### config.mk
export PLATFORM = asap7
export DESIGN_NAME = updown_prescaled_counter
export DESIGN_NICKNAME = d
export VERILOG_FILES = /design/src/rtl/updown_pkg.sv /design/src/rtl/clk_div_tick.sv /design/src/rtl/updown_prescaled_counter.sv
export SDC_FILE = /design/constraint.sdc
export NUM_CORES = 1
export LEC_CHECK = 0
export ABC_AREA = 1
export BUFFER_PORTS_ARGS = -buffer_cell BUFx4_ASAP7_75t_R
export CORE_AREA = 1 1 5.1 5.3
export CORNER = WC
export DETAILED_ROUTE_END_ITERATION = 7
export DIE_AREA = 0 0 6.1 6.3
export PLACE_DENSITY = 0.73
export SYNTH_ARGS = -nofsm -noshare
export SYNTH_HDL_FRONTEND = slang
export SYNTH_SLANG_ARGS = --single-unit
### constraint.sdc
# times in ps, capacitances in fF
create_clock -name clk -period 740 [get_ports clk]
set_input_delay 0 -clock clk [delete_from_list [all_inputs] [get_ports clk]]
set_output_delay 0 -clock clk [all_outputs]
set_load 5 [all_outputs]
### src/rtl/updown_pkg.sv
// Shared types and helpers for the prescaled up/down counter.
// Holds the state encoding, the default widths and the wrapping step functions.
package updown_pkg;

  localparam int Q_W   = 4;
  localparam int DIV_W = 3;

  typedef enum logic [3:0] {
    S0, S1, S2,  S3,  S4,  S5,  S6,  S7,
    S8, S9, S10, S11, S12, S13, S14, S15
  } state_t;

  // Modulo-16 arithmetic on a 4-bit state gives the 15->0 and 0->15 wraps.
  function automatic state_t f_up(input state_t s);
    return state_t'(s + 4'd1);
  endfunction

  function automatic state_t f_down(input state_t s);
    return state_t'(s - 4'd1);
  endfunction

endpackage

### src/rtl/clk_div_tick.sv
// Programmable prescaler: produces a one-cycle enable tick every div clocks.
// div values 0 and 1 both give a tick on every cycle.
module clk_div_tick
  import updown_pkg::*;
#(
  parameter int DIV_W_P = DIV_W
) (
  input  logic               clk,
  input  logic               clear,
  input  logic [DIV_W_P-1:0] div,
  output logic               tick
);

  logic [DIV_W_P-1:0] pcnt_q;
  logic [DIV_W_P-1:0] pcnt_d;

  // Comparing with >= lets a lowered div fire at once instead of waiting for a wrap.
  always_comb begin
    if (div <= DIV_W_P'(1)) tick = 1'b1;
    else                    tick = (pcnt_q >= (div - DIV_W_P'(1)));
  end

  assign pcnt_d = tick ? '0 : pcnt_q + DIV_W_P'(1);

  // NOTE: state registers use non-blocking assignments and clear is in the
  // sensitivity list so it takes effect without a clock edge.
  always_ff @(posedge clk or posedge clear) begin
    if (clear) pcnt_q <= '0;
    else       pcnt_q <= pcnt_d;
  end

endmodule

### src/rtl/updown_prescaled_counter.sv
// 16-state Moore up/down counter advanced only on prescaler ticks.
// clear resets everything asynchronously; reset clears only the counter, synchronously.
module updown_prescaled_counter
  import updown_pkg::*;
#(
  parameter int Q_W_P   = Q_W,
  parameter int DIV_W_P = DIV_W
) (
  input  logic               clk,
  input  logic               clear,
  input  logic               reset,
  input  logic               ud,
  input  logic [DIV_W_P-1:0] div,
  output logic               tick,
  output logic [Q_W_P-1:0]   q
);

  state_t state_q;
  state_t state_d;

  clk_div_tick #(
    .DIV_W_P (DIV_W_P)
  ) u_div (
    .clk   (clk),
    .clear (clear),
    .div   (div),
    .tick  (tick)
  );

  // NOTE: state_d gets a default before the case so no latch is inferred
  // for the hold branch.
  always_comb begin
    state_d = state_q;
    if (reset) begin
      state_d = S0;
    end else begin
      unique case ({tick, ud})
        2'b11:   state_d = f_up(state_q);
        2'b10:   state_d = f_down(state_q);
        default: state_d = state_q;
      endcase
    end
  end

  always_ff @(posedge clk or posedge clear) begin
    if (clear) state_q <= S0;
    else       state_q <= state_d;
  end

  assign q = state_q;

endmodule

==> impl_metrics.tcl <==
set metrics [dict create \
    worstSetupPathType "flip-flop to flip-flop" \
    wl_um 103 \
    hp-class "input pin to flip-flop" \
    setup_viol 0 \
    num-nets-final 81 \
    synth_common_cells "9 x INVx1, 7 x DFFASRHQNx1, 6 x NOR2x1, 4 x AND3x1" \
    tns_ps 0 \
    core_area_sq_um 16.4 \
    synth_flop_cell "DFFASRHQNx1" \
    end_kind "flip-flop" \
    cts-htree-levels 1 \
    drtAntennaViolNets 0 \
    yosysWarnings 1 \
    dieArea_sq_um 38.4 \
    antenna_cells 0 \
    synthDistinctLibCells 17 \
    pre_cts_ws_ps 308 \
    avgViaCountPerCell 4.65 \
    rsz0062_at_grt "false" \
    fin_ws_ps 309 \
    finalCritPeriodShare_pct 58.3 \
    rr_startpoint "u_div.pcnt_q[2]" \
    synthTopCellsByArea "DFFASRHQNx1 40%, NOR2x1 7.9%, INVx1 5.9%" \
    grt_overflow 0 \
    ys_seq_area_share_pct 40.0 \
    area_delta_synth_final_pct 41.8 \
    start_util_pct 40.4 \
    rows 15 \
    yosysTopAreaCellShare_pct 40.0 \
    worstRegToRegCells 7 \
    io_pins 12 \
    slew_headroom_pct 71.5 \
    io_buffer_count 11 \
    r2r_setup_slack_ps 309 \
    hold_viol 0 \
    vias 474 \
    clock_path_buffers 2 \
    dp_hpwl_um 88.7 \
    route.detailed.drc 0 \
    grt_pass1_vias 435 \
    cap_violations 0 \
    drt_pass1_iterations 1 \
    max_slew.worst_pin.slew_ps 91.3 \
    cts_sinks 7 \
    cp_data_arrival_time_ps 456 \
    r2r_end "q[2]" \
    grt_max_degree 8 \
    fillers 104 \
    period_minus_slack_ps 431 \
    p_leak_uw 0.0895 \
    cts_tree "built" \
    ir_drop_uv 1380 \
    netlist_area_sq_um 6.63 \
    gp_congestion 0.469 \
    synthArstFlopShare_pct 100 \
    crit_end "q[2]" \
    postCtsSetupBuffers 0 \
    ctsResizeCount 0 \
    power_density_mw_per_mm2 6510 \
    cp_max_fo 4 \
    outcome "finished clean" \
    synth_top_cell_by_area "DFFASRHQNx1" \
    drive_above_1_share_pct 31.9 \
    cp-start-kind "flip-flop" \
    synth.most_common_cell "INVx1" \
    root_buffer "BUFx2" \
    skew_ps 3.44 \
    die_h_um 6.30 \
    required_ps 765 \
    syn_inst 48 \
    first_iter_violations 0 \
    ys_ff_latch 7 \
    grt_pass1_wl_um 172 \
    cp-startpoint "u_div.pcnt_q[2]" \
    fmax_ghz 2.32 \
    cts_made_buffers 3 \
    fp.dieW_um 6.10 \
    avgSynthCellArea_sq_um 0.138 \
    clk_pin_slew_ps 23 \
    clk_latency_ps 54 \
    grt_usage_pct 3.77 \
    post_drt_wl_per_cell_um 1.01 \
    slew_viol_final 0 \
]
power breakdown:
| part | leakage, uW | switching [uW] | internal (uW) |
|---|---|---|---|
| clock | 0.00377 | 3.13 | 4.23 |
| sequential | 0.0144 | 4.17 | 13.3 |
| combinational | 0.0714 | 19.2 | 17.1 |
| total | 0.0895 | 26.5 | 34.7 |
cell usage in the layout, fill, tap and decap left out:
cell / count
FAx1: 1
XOR2x1: 2
OR3x1: 2
DFFASRHQNx1: 7
AO21x1: 1
AOI21x1: 2
AND2x2: 1
OAI21x1: 3
TIEHIx1: 7
BUFx4: 11
NAND2x1: 3
NOR2x1: 6
BUFx2: 7
OAI22x1: 2
NAND2x2: 1
INVx1: 9
XNOR2x2: 2
AND3x1: 4
XOR2x2: 1
layout make-up:
cell class                      instances  area [sq um]  share of cell area (%)
Tap cell                               30         0.875                    9.30
Timing Repair Buffer                   14          1.34                    14.3
Tie cell                                7         0.306                    3.26
Multi-Input combinational cell         31          3.54                    37.7
Clock buffer                            4         0.292                    3.10
Sequential cell                         7          2.65                    28.2
Inverter                                9         0.394                    4.19
cells by family after synthesis:
family                   synth area share (%)
buffers and inverters                    5.93
XOR/XNOR                                 12.5
AND/OR/NAND/NOR                          23.3
adder cells (fa/ha/maj)                  3.08
other                                   0.659
flip-flops                               40.0
AO/OA/AOI/OAI                            14.5
routing by layer:
metal	track usage [%]	up-vias	share of wire, %	routed length [um]
M1	-	185	-	-
M2	8.36	248	37	38
M3	5.78	29	46	47
M4	2.52	12	11	11
M5	2.39	0	4.9	5
M6	0	0	0	0
M7	0	-	0	0
flip-flops by register name, indices dropped and copies added (netlist names):
name and flops:
q 4, u_div.pcnt_q 3
how the worst min path moves through the flow:
stage,to,startpoint,slack [ps],cells past startpoint
after floorplan,q[0],clear,-5,1
after global placement,q[0],clear,40,2
after detailed placement,u_div.pcnt_q[0],clear,40,2
after CTS,q[1],clear,0.2,3
after global routing,q[3],reset,12,4
final,q[3],reset,11,4
repair_timing:
item,in CTS,in global routing
hold buffers,2,1
hold endpoints to repair,8,4
endpoints found under the setup margin,0,0
critical path, stage by stage (launching register included):
cell and delay [ps]:
DFFASRHQNx1 111, NOR2x1 36, AOI21x1 39, AOI21x1 42
FAx1 46, XNOR2x2 65, XOR2x2 42, OAI22x1 20
metrics by stage:
stage / utilization (%) / area (sq um) / hold slack (ps) / power [uW] / std cells
global route: 57.3 / 9.40 / 11.9 / 63.7 / 102
floorplan: - / 6.90 / -5.49 / 46.0 / 54
detailed placement: 54.2 / 8.89 / 40.4 / 54.0 / 95
finish: 57.3 / 9.40 / 10.8 / 61.2 / 102
global placement: 54.2 / 8.89 / 40.0 / 53.8 / 95
CTS: 56.9 / 9.33 / 0.217 / 61.6 / 101
Note: power is estimated with default switching activity, not from simulation.
